==> src/rtl/network_classifier.sv <==
// Ethernet header classifier: flags IP / runt / 802.1Q frames and keeps saturating frame and IP counters.
// Define NETWORK_CLASSIFIER_VLAN_EN to build in single-tag 802.1Q support.
module network_classifier #(
  parameter int          CNT_W        = 8,
  parameter logic [15:0] IP_ETHERTYPE = 16'h0800
) (
  input  logic             CLK,
  input  logic             RST,
  input  logic             IN_VALID,
  input  logic [7:0]       IN_DATA,
  input  logic             IN_SOP,
  input  logic             IN_EOP,
  output logic             CLASS_VALID,
  output logic             IS_IP,
  output logic             IS_RUNT,
  output logic             IS_VLAN,
  output logic [CNT_W-1:0] FRAME_CNT,
  output logic [CNT_W-1:0] IP_CNT
);

  localparam logic [2:0] IDLE      = 3'd0;
  localparam logic [2:0] MAC       = 3'd1;
  localparam logic [2:0] ETH_HI    = 3'd2;
  localparam logic [2:0] ETH_LO    = 3'd3;
  localparam logic [2:0] PAYLOAD   = 3'd5;
`ifdef NETWORK_CLASSIFIER_VLAN_EN
  localparam logic [2:0]  VLAN_SKIP = 3'd4;
  localparam logic [15:0] VLAN_TPID = 16'h8100;
`endif

  logic [2:0]       state_reg, state_next;
  logic [3:0]       idx_reg, idx_next;
  logic [7:0]       eth_hi_reg, eth_hi_next;
  logic [15:0]      eth_type;
  logic             class_valid_reg, is_ip_reg, is_runt_reg;
  logic [CNT_W-1:0] frame_cnt_reg, ip_cnt_reg;
  logic             dec_valid, dec_ip, dec_runt;
`ifdef NETWORK_CLASSIFIER_VLAN_EN
  logic             vlan_seen_reg, vlan_seen_next;
  logic             is_vlan_reg, dec_vlan;
`endif

  assign eth_type = {eth_hi_reg, IN_DATA};

  always_comb begin
    state_next  = state_reg;
    idx_next    = idx_reg;
    eth_hi_next = eth_hi_reg;
    dec_valid   = 1'b0;
    dec_ip      = 1'b0;
    dec_runt    = 1'b0;
`ifdef NETWORK_CLASSIFIER_VLAN_EN
    vlan_seen_next = vlan_seen_reg;
    dec_vlan       = 1'b0;
`endif
    if (IN_VALID) begin
      if (IN_SOP) begin
        // SOP always starts a fresh frame, abandoning any frame in progress
        idx_next = 4'd0;
`ifdef NETWORK_CLASSIFIER_VLAN_EN
        vlan_seen_next = 1'b0;
`endif
        if (IN_EOP) begin
          dec_valid  = 1'b1;
          dec_runt   = 1'b1;
          state_next = IDLE;
        end else begin
          state_next = MAC;
        end
      end else begin
        case (state_reg)
          IDLE: state_next = IDLE;
          MAC: begin
            if (IN_EOP) begin
              dec_valid  = 1'b1;
              dec_runt   = 1'b1;
              state_next = IDLE;
            end else begin
              idx_next = idx_reg + 4'd1;
              if (idx_reg == 4'd10) state_next = ETH_HI;
            end
          end
          ETH_HI: begin
            if (IN_EOP) begin
              dec_valid  = 1'b1;
              dec_runt   = 1'b1;
              state_next = IDLE;
            end else begin
              eth_hi_next = IN_DATA;
              state_next  = ETH_LO;
            end
          end
          ETH_LO: begin
`ifdef NETWORK_CLASSIFIER_VLAN_EN
            if (eth_type == VLAN_TPID && !vlan_seen_reg) begin
              // outer tag: skip the TCI and re-read the inner EtherType
              if (IN_EOP) begin
                dec_valid  = 1'b1;
                dec_runt   = 1'b1;
                state_next = IDLE;
              end else begin
                vlan_seen_next = 1'b1;
                idx_next       = 4'd0;
                state_next     = VLAN_SKIP;
              end
            end else begin
              dec_valid  = 1'b1;
              dec_ip     = (eth_type == IP_ETHERTYPE) && !(vlan_seen_reg && eth_type == VLAN_TPID);
              dec_vlan   = vlan_seen_reg;
              state_next = IN_EOP ? IDLE : PAYLOAD;
            end
`else
            dec_valid  = 1'b1;
            dec_ip     = (eth_type == IP_ETHERTYPE);
            state_next = IN_EOP ? IDLE : PAYLOAD;
`endif
          end
`ifdef NETWORK_CLASSIFIER_VLAN_EN
          VLAN_SKIP: begin
            if (IN_EOP) begin
              dec_valid  = 1'b1;
              dec_runt   = 1'b1;
              state_next = IDLE;
            end else begin
              idx_next = idx_reg + 4'd1;
              if (idx_reg[0]) state_next = ETH_HI;
            end
          end
`endif
          PAYLOAD: if (IN_EOP) state_next = IDLE;
          default: state_next = IDLE;
        endcase
      end
    end
  end

  always_ff @(posedge CLK) begin
    if (RST) begin
      state_reg       <= IDLE;
      idx_reg         <= 4'd0;
      eth_hi_reg      <= 8'd0;
      class_valid_reg <= 1'b0;
      is_ip_reg       <= 1'b0;
      is_runt_reg     <= 1'b0;
      frame_cnt_reg   <= '0;
      ip_cnt_reg      <= '0;
    end else begin
      state_reg       <= state_next;
      idx_reg         <= idx_next;
      eth_hi_reg      <= eth_hi_next;
      class_valid_reg <= dec_valid;
      if (dec_valid) begin
        is_ip_reg   <= dec_ip;
        is_runt_reg <= dec_runt;
        if (frame_cnt_reg != '1) frame_cnt_reg <= frame_cnt_reg + CNT_W'(1);
        if (dec_ip && ip_cnt_reg != '1) ip_cnt_reg <= ip_cnt_reg + CNT_W'(1);
      end
    end
  end

`ifdef NETWORK_CLASSIFIER_VLAN_EN
  always_ff @(posedge CLK) begin
    if (RST) begin
      vlan_seen_reg <= 1'b0;
      is_vlan_reg   <= 1'b0;
    end else begin
      vlan_seen_reg <= vlan_seen_next;
      if (dec_valid) is_vlan_reg <= dec_vlan;
    end
  end
  assign IS_VLAN = is_vlan_reg;
`else
  assign IS_VLAN = 1'b0;
`endif

  assign CLASS_VALID = class_valid_reg;
  assign IS_IP       = is_ip_reg;
  assign IS_RUNT     = is_runt_reg;
  assign FRAME_CNT   = frame_cnt_reg;
  assign IP_CNT      = ip_cnt_reg;

endmodule

==> config.mk <==
export PLATFORM = asap7
export DESIGN_NAME = network_classifier
export DESIGN_NICKNAME = d
export VERILOG_FILES = /design/src/rtl/network_classifier.sv
export SDC_FILE = /design/constraint.sdc
export NUM_CORES = 1
export LEC_CHECK = 0
export BUFFER_PORTS_ARGS = -buffer_cell BUFx2_ASAP7_75t_R
export CAP_MARGIN = 20
export CORE_ASPECT_RATIO = 0.7
export CORE_MARGIN = 1.2
export CORE_UTILIZATION = 51
export CORNER = BC
export CTS_CLUSTER_DIAMETER = 30
export DETAILED_ROUTE_END_ITERATION = 8
export PLACE_DENSITY = 0.76
export SYNTH_ARGS = -nofsm -noshare
export SYNTH_HDL_FRONTEND = slang
export SYNTH_SLANG_ARGS = --single-unit
==> constraint.sdc <==
# times in ps, capacitances in fF
create_clock -name CLK -period 215 [get_ports CLK]
set_input_delay 53.75 -clock CLK [delete_from_list [all_inputs] [get_ports CLK]]
set_output_delay 53.75 -clock CLK [all_outputs]
set_load 10 [all_outputs]
Yosys cells after proc, flatten, opt, wreduce, memory -nomap -nowiden. Index checks and enable logic that the tools add are counted. W data, S select, Z words.

Flip-flop bits (word level): 34. Latch bits: 0. Memory bits (writable): 0. Bits in read-only memories: 0. Bits of input ports: 13. Output and inout port bits: 20. Logic and storage cells: 53. Memories kept: 0.

$add $sub $neg: 3. Multipliers: 0. Divide/modulo/power cells: 0. Magnitude comparators: 0. Equality and inequality tests: 11. Shift operators: 0. Mux-type cells: 21. Bitwise logic cells: 2. Reduce and logical (&&, ||, !) cells: 8.

Operators with widths (count): $add A8 B1 Y8 const B (2); $eq A16 B12 Y1 const B (1); $ne A8 B8 Y1 const B (2); $mux W3 (5); $mux W4 (3); $pmux W3 S4 (1); $mux W1 (10); $eq A3 B2 Y1 const B (2); $reduce_and A3 Y1 (2); $add A4 B1 Y4 const B (1); $eq A4 B4 Y1 const B (1); $ne A4 B4 Y1 const B (1); $reduce_and A2 Y1 (2); $reduce_and A4 Y1 (1); $eq A3 B1 Y1 const B (1); $eq A3 B3 Y1 const B (1); $ne A3 B3 Y1 const B (1); $mux W2 (1); $ne A2 B2 Y1 const B (1); $not A1 Y1 (2); $pmux W1 S2 (1); $reduce_bool A2 Y1 (1); $reduce_or A2 Y1 (1); $logic_and A1 B1 Y1 (1).

Longest topological paths before layout. Gate-level depths: netlist of the first run.

Word-level depth: 6. Mapped depth: 8. Depth with buffers taken out: 6.

Least setup slack after synthesis of the first run. Ideal clock, no wire load.

Path type: input to register. Start: in IN_VALID. End: reg ip_cnt_reg[2], in the netlist IP_CNT[2]. Library setup time: 14.9 ps. Arrival: 205.2 ps. Required time: 200.1 ps. Slack: -5.1 ps. Stages: 7. Path through: BUFx6f -> INVx4 -> OR3x1 -> OR3x2 -> OR5x1 -> XNOR2x2 -> AND2x4.

Cells in the longest elaborated chain, start to end: 3.

RTL lines: from (decl) (line 9) `input logic IN_VALID,`; $mux W1 (line 56) `if (IN_VALID) begin`; $logic_and A1 B1 Y1 (line 156) `if (dec_ip && ip_cnt_reg != '1) ip_cnt_reg <= ip_cnt_reg + CNT_W'(1);`; $reduce_and A2 Y1 (no source line) *; to (signal assigned) (line 156); to (decl) (line 36) `logic [CNT_W-1:0] frame_cnt_reg, ip_cnt_reg;`.

Every way passes the cells marked *; elsewhere a longest branch is shown, timed or not. A chain may end at the register's enable or synchronous reset.

Worst setup path in the final report of the first run.
Start: reg eth_hi_reg[0]. End: reg ip_cnt_reg[4], in the netlist IP_CNT[4].

Cells in the longest elaborated chain, start to end: 6.

RTL lines: from (decl) (line 33) `logic [7:0] eth_hi_reg, eth_hi_next;`; from (signal assigned) (line 150) `eth_hi_reg <= eth_hi_next;`; $eq A16 B12 Y1 (line 114) `dec_ip = (eth_type == IP_ETHERTYPE);`; $mux W1 (line 71) `case (state_reg)`; $mux W1 (line 57) `if (IN_SOP) begin`; $mux W1 (line 56); $logic_and A1 B1 Y1 (line 156); $reduce_and A2 Y1 (no source line).

No other way between the ends.

==> results.yml, run 1 <==
placed_design:
  numPortBuffers: 31
  placed_area_um2: 29.3
  hpwl_um: 348
  gp_congestion: 0.581
  dp.cells: 285
timing:
  max_freq_ghz: 4.87
  rsz0062_at_grt: "false"
  fin_crit_ps: 205
  post-route-period-util: 0.955
  slew_headroom: 0.830
  finClkSkew_ps: 3.66
  tightest_slew_ps: 54.3
  slew_violations: 0
  hold_viol: 0
  final-setup-viol-count: 0
clock_tree:
  hold_buffers: 0
  clock_latency_ps: 38
  cts_setup_buffers: 0
  clock_sinks: 34
  cts_max_level: 2
  ctsRootBufferMaster: "BUFx2"
  cts_resized: 0
  clk_pin_slew_worst_paths_ps: 23
  cts_tree: "built"
  cts_buffer_depth: 2
  cts_inserted_buffers: 5
global_routing:
  grt_pass1_wl_um: 751
  grt_max_degree: 22
  grt_usage: 0.0662
  grt_pass1_vias: 1722
  grt-ovfl-total: 0
setup_path:
  crit_top_cell: "OR5x1"
  slowest_stage: "DFFHQNx1"
  startpoint_type: "flip-flop"
  critPathArrivalTime_ps: 235
  critPathKind: "flip-flop to flip-flop"
  endpoint_kind: "flip-flop"
  crit_chain: "INVx1, OR4x1, OR5x1, OR5x1, OR3x1, AOI21x1"
  critPathMaxStageDelay_ps: 44
  r2r_start: "eth_hi_reg[0]$_SDFFE_PP0P_"
  r2r_cells: 6
  rr_endpoint: "IP_CNT[4]$_SDFFE_PP0P_"
  critPathMaxFanout: 4
  critPathRequiredTime_ps: 244
  crit_end: "IP_CNT[4]$_SDFFE_PP0P_"
  r2r_slack_ps: 10
  critPathLaunch: "eth_hi_reg[0]$_SDFFE_PP0P_"
floorplanning:
  die_h_um: 8.24
  rows: 21
  ios: 33
  fp.dieW_um: 10.7
  coreArea_um2: 46.8
  start_util: 0.531
  dieArea_um2: 88.5
finish:
  area_delta_synth_final_pct: 20.9
  fillerInstances: 275
  diodes: 0
  post_layout_nonfiller_instances: 293
  nets: 263
  drive_gt1_frac: 0.398
  final_area_um2: 30.1
route:
  drt_first_pass_iters: 4
  wl_per_cell_um: 1.51
  ant_nets: 0
  vias: 1850
  drc_errors: 0
  via_per_inst: 6.31
  wirelength_um: 442
  drtIter0Drc: 34
run:
  drv_cap: 0
synthesis:
  synthSimpleGateAreaFrac: 0.284
  synth_compound_area_frac: 0.174
  synth_comb_area_leader: "simple AND/OR/NAND/NOR gates"
  yosys_warnings: 1
  synth-xor-area-share: 0.0452
  ys_seq_area_frac: 0.399
  synth.distinct_cells: 28
  synth_nets: 215
  synth_fa_ha_area_frac: 0
  syn_area_um2: 24.9
  syn_inst: 202
  ys_ff_latch: 34
  synth_area_per_cell_um2: 0.123
power_and_ir_drop:
  leakagePower_nw: 19.8
  ir_drop_v: 0.00463
  power.density_nw_per_um2: 14800
run_status:
  status: "finished, final reports clean"
min_path:
  hold_class: "input pin to flip-flop"
## cell usage in the layout (no fill, tap or decap)
cell / n
INVx1: 35
AO32x1: 3
OA211x2: 9
XNOR2x2: 7
AND4x1: 1
NOR2x1: 12
INVx2: 1
AOI21x1: 5
OR2x2: 3
OR4x1: 9
NAND2x1: 12
TIELOx1: 1
AND5x1: 1
AND3x1: 4
OA21x2: 8
AO21x1: 5
OR3x1: 12
BUFx2: 37
BUFx12: 1
AND3x2: 1
OAI21x1: 8
OR5x1: 8
BUFx4f: 1
OR3x2: 1
BUFx3: 19
DFFHQNx1: 34
INVx4: 1
OAI22x1: 1
AND2x4: 1
AND2x2: 10
## worst max-delay path: cells and delay by family, from the launching register on
family                 cells  cell delay, ps
AOI/OAI and AO/OA          1              10
buffers and inverters      1               8
DFF                        1              44
and+or+nand+nor            4             136
## kinds of logic after synthesis
| logic type | count (synthesis) |
|---|---|
| AOI/OAI and AO/OA | 39 |
| DFF | 34 |
| and+or+nand+nor | 75 |
| xor gates and xnor gates | 7 |
| buffers and inverters | 46 |
| other | 1 |
## routing by layer
layer	part of all wire	wire, um	GRT usage
M5	0.041	18	0.0231
M3	0.40	179	0.110
M6	0	0	0
M7	0	0	0
M2	0.44	194	0.162
M4	0.11	50	0.0330
## power breakdown
part           internal [W]  leakage [nW]  switching, W   total, W
combinational     0.0000176          13.6     0.0000254  0.0000430
clock             0.0000796         0.576     0.0000807   0.000160
sequential         0.000239          5.60    0.00000138   0.000240
total              0.000336          19.8      0.000107   0.000444
## Yosys cell counts, drive strengths merged
master / n / area share
TIELO: 1 / 0.0018
AND2: 11 / 0.041
OR2: 3 / 0.011
AND3: 5 / 0.018
OR4: 9 / 0.037
AND5: 1 / 0.0047
OA21: 8 / 0.033
OAI21: 8 / 0.038
OR5: 8 / 0.038
BUF: 9 / 0.029
NOR2: 12 / 0.042
INV: 37 / 0.067
DFFHQN: 34 / 0.40
AOI21: 5 / 0.023
OAI22: 1 / 0.0059
AND4: 1 / 0.0041
AO32: 3 / 0.014
AO21: 5 / 0.018
OA211: 9 / 0.042
XNOR2: 7 / 0.045
OR3: 13 / 0.046
NAND2: 12 / 0.042
## worst min path at each step
stage,start,endpoint,slack (ps),cells past startpoint
CTS,IN_DATA[5],eth_hi_reg[5]$_SDFFE_PP0P_,34,2
detailed placement,FRAME_CNT[7]$_SDFFE_PP0P_,FRAME_CNT[6]$_SDFFE_PP0P_,41,1
finish,IN_DATA[5],eth_hi_reg[5]$_SDFFE_PP0P_,35,2
global route,IN_DATA[0],eth_hi_reg[0]$_SDFFE_PP0P_,33,2
global placement,FRAME_CNT[7]$_SDFFE_PP0P_,FRAME_CNT[6]$_SDFFE_PP0P_,39,1
floorplan,FRAME_CNT[7]$_SDFFE_PP0P_,FRAME_CNT[6]$_SDFFE_PP0P_,37,1
## layout make-up
cell class                 count  area (um^2)  share of cell area
multi-input combinational    121         12.5               0.416
sequential                    34         9.91               0.330
timing repair buffer          50         3.92               0.130
inverter                      37         1.68              0.0558
tap                           42         1.22              0.0407
clock buffer                   8        0.787              0.0262
tie                            1       0.0437             0.00145
## stage by stage
step / util / hold WS, ps / TNS [ps] / power [W] / worst slack, ps
after floorplan: - / 36.7 / 0 / 0.000282 / 0.463
after global placement: 0.625 / 39.0 / -27.6 / 0.000293 / -10.9
after detailed placement: 0.625 / 40.6 / -35.5 / 0.000293 / -13.2
after CTS: 0.642 / 34.5 / 0 / 0.000445 / 9.57
after global routing: 0.642 / 33.0 / 0 / 0.000455 / 3.31
final: 0.642 / 35.1 / 0 / 0.000444 / 9.71
Note: power is estimated with default switching activity, not from simulation.
==> inputs of run 2 (changes only) <==
==> constraint.sdc (replaced) <==
# times in ps, capacitances in fF
create_clock -name CLK -period 215 [get_ports CLK]
set_input_delay 10.75 -clock CLK [delete_from_list [all_inputs] [get_ports CLK]]
set_output_delay 10.75 -clock CLK [all_outputs]
set_load 10 [all_outputs]
==> run 2 against run 1 <==
  * Fmax down 0.24%
  * Largest power group unchanged
  * Global-route usage up 0.18 points
  * Combinational power up 6.5%
  * Highest routed layer unchanged
  * Register-to-register slack about the same
  * Power up 5.3%
  * Non-clock buffer count up 3
==> results.yml, run 2 (synthesis results as in run 1) <==
global_routing:
  grt_busiest_layer: "M2"
  grt-ovfl-total: 0
  use_m3: 0.116
  grtUsagem4: 0.0307
  m2_usage: 0.163
  grt_pass1_vias: 1732
  grt_pass1_wl_um: 768
  grt_max_degree: 17
  grt_usage: 0.0680
setup_path:
  critPathArrivalTime_ps: 235
  startpoint_type: "flip-flop"
  endpoint_kind: "flip-flop"
  critPathRequiredTime_ps: 244
  critPathMaxFanout: 4
  critPathKind: "flip-flop to flip-flop"
clock_tree:
  cts_tree: "built"
  ctsRootBufferMaster: "BUFx2"
  clock_latency_ps: 38
  clk_pin_slew_worst_paths_ps: 23
  cts_inserted_buffers: 5
  cts_max_level: 2
  cts_buffer_depth: 2
  cts_setup_buffers: 0
  clock_sinks: 34
timing:
  hold_viol: 0
  worst_slack_ps: 9.22
  tightest_slew_ps: 79.8
  slew_violations: 0
  post-route-period-util: 0.957
  setup_tns_ps: 0
  final-setup-viol-count: 0
  slew_headroom: 0.751
  max_freq_ghz: 4.86
  rsz0062_at_grt: "false"
  finClkSkew_ps: 3.14
  fin_crit_ps: 206
placed_design:
  hpwl_um: 337
  numPortBuffers: 31
  place_ws_ps: 8.29
  gp_congestion: 0.580
floorplanning:
  coreArea_um2: 46.8
  dieArea_um2: 88.5
  die_h_um: 8.24
  fp.dieW_um: 10.7
  start_util: 0.531
  rows: 21
  ios: 33
route:
  wl_m4_um: 50
  drtIter0Drc: 47
  route.m3.wl_um: 202
  wl_per_cell_um: 1.58
  via_per_inst: 6.54
  vias: 1930
  wirelength_um: 465
  drc_errors: 0
  drt_first_pass_iters: 2
  ant_nets: 0
  wl_m2_um: 198
power_and_ir_drop:
  power.density_nw_per_um2: 15500
  leakagePower_nw: 19.4
  ir_drop_v: 0.00561
min_path:
  hold_class: "input pin to flip-flop"
finish:
  drive_gt1_frac: 0.403
  area_delta_synth_final_pct: 21.6
  final_common_cell: "BUFx2"
  nets: 266
  diodes: 0
  fillerInstances: 247
  mostFrequentLayoutCells: "BUFx2, INVx1, DFFHQNx1"
run_status:
  status: "finished, final reports clean"
run:
  drv_cap: 0
==> run 2: final timing paths <==
kind                            slack, ps  cells past startpoint                       start                        end
worst max register to register          9                      6  eth_hi_reg[0]$_SDFFE_PP0P_     IP_CNT[4]$_SDFFE_PP0P_
worst min register to register         40                      1   FRAME_CNT[7]$_SDFFE_PP0P_  FRAME_CNT[6]$_SDFFE_PP0P_
worst max-delay path                    9                      6  eth_hi_reg[0]$_SDFFE_PP0P_     IP_CNT[4]$_SDFFE_PP0P_
worst min-delay path                    3                      3                      IN_SOP    idx_reg[1]$_SDFFE_PP0P_
==> run 2: worst max-delay path, stage by stage (launching register included) <==
cell      delay [ps]
DFFHQNx1          44
INVx1              8
OR4x1             25
OR5x1             40
OR5x1             43
OR3x1             27
AOI21x1           10
==> run 2: layer usage <==
metal / part of all wire / vias up
M3: 0.43 / 126
M5: 0.030 / 0
M6: 0 / 0
M2: 0.43 / 1005
M1: - / 778
M4: 0.11 / 21
M7: 0 / -
==> run 2: area by class of cell <==
| cell class | count | area [um^2] | area share |
|---|---|---|---|
| Sequential cell | 34 | 9.91 | 0.328 |
| Multi-Input combinational cell | 121 | 12.5 | 0.413 |
| Tap cell | 42 | 1.22 | 0.0405 |
| Clock buffer | 7 | 0.875 | 0.0289 |
| Timing Repair Buffer | 53 | 4.01 | 0.133 |
| Inverter | 37 | 1.68 | 0.0554 |
| Tie cell | 1 | 0.0437 | 0.00145 |
==> run 2: metrics by stage <==
| step | hold WS [ps] | power, W | utilization | area [um^2] | instances |
|---|---|---|---|---|---|
| after floorplan | 21.8 | 0.000282 | - | 24.9 | 202 |
| final | 2.73 | 0.000467 | 0.646 | 30.2 | 295 |
| after global routing | 0.884 | 0.000479 | 0.646 | 30.2 | 295 |
| after CTS | 1.25 | 0.000468 | 0.646 | 30.2 | 295 |
| after global placement | 31.9 | 0.000291 | 0.608 | 28.5 | 276 |
| after detailed placement | 31.6 | 0.000291 | 0.608 | 28.5 | 276 |
==> run 2: repair_timing <==
action,4_1_cts,5_1_grt
gates resized for setup,0,0
hold endpoints to repair,16,0
hold buffers,12,0
==> run 2: where the power goes <==
group          internal, W  switching [W]   total, W
clock network    0.0000989      0.0000822   0.000181
logic            0.0000193      0.0000265  0.0000458
registers         0.000239     0.00000140   0.000240
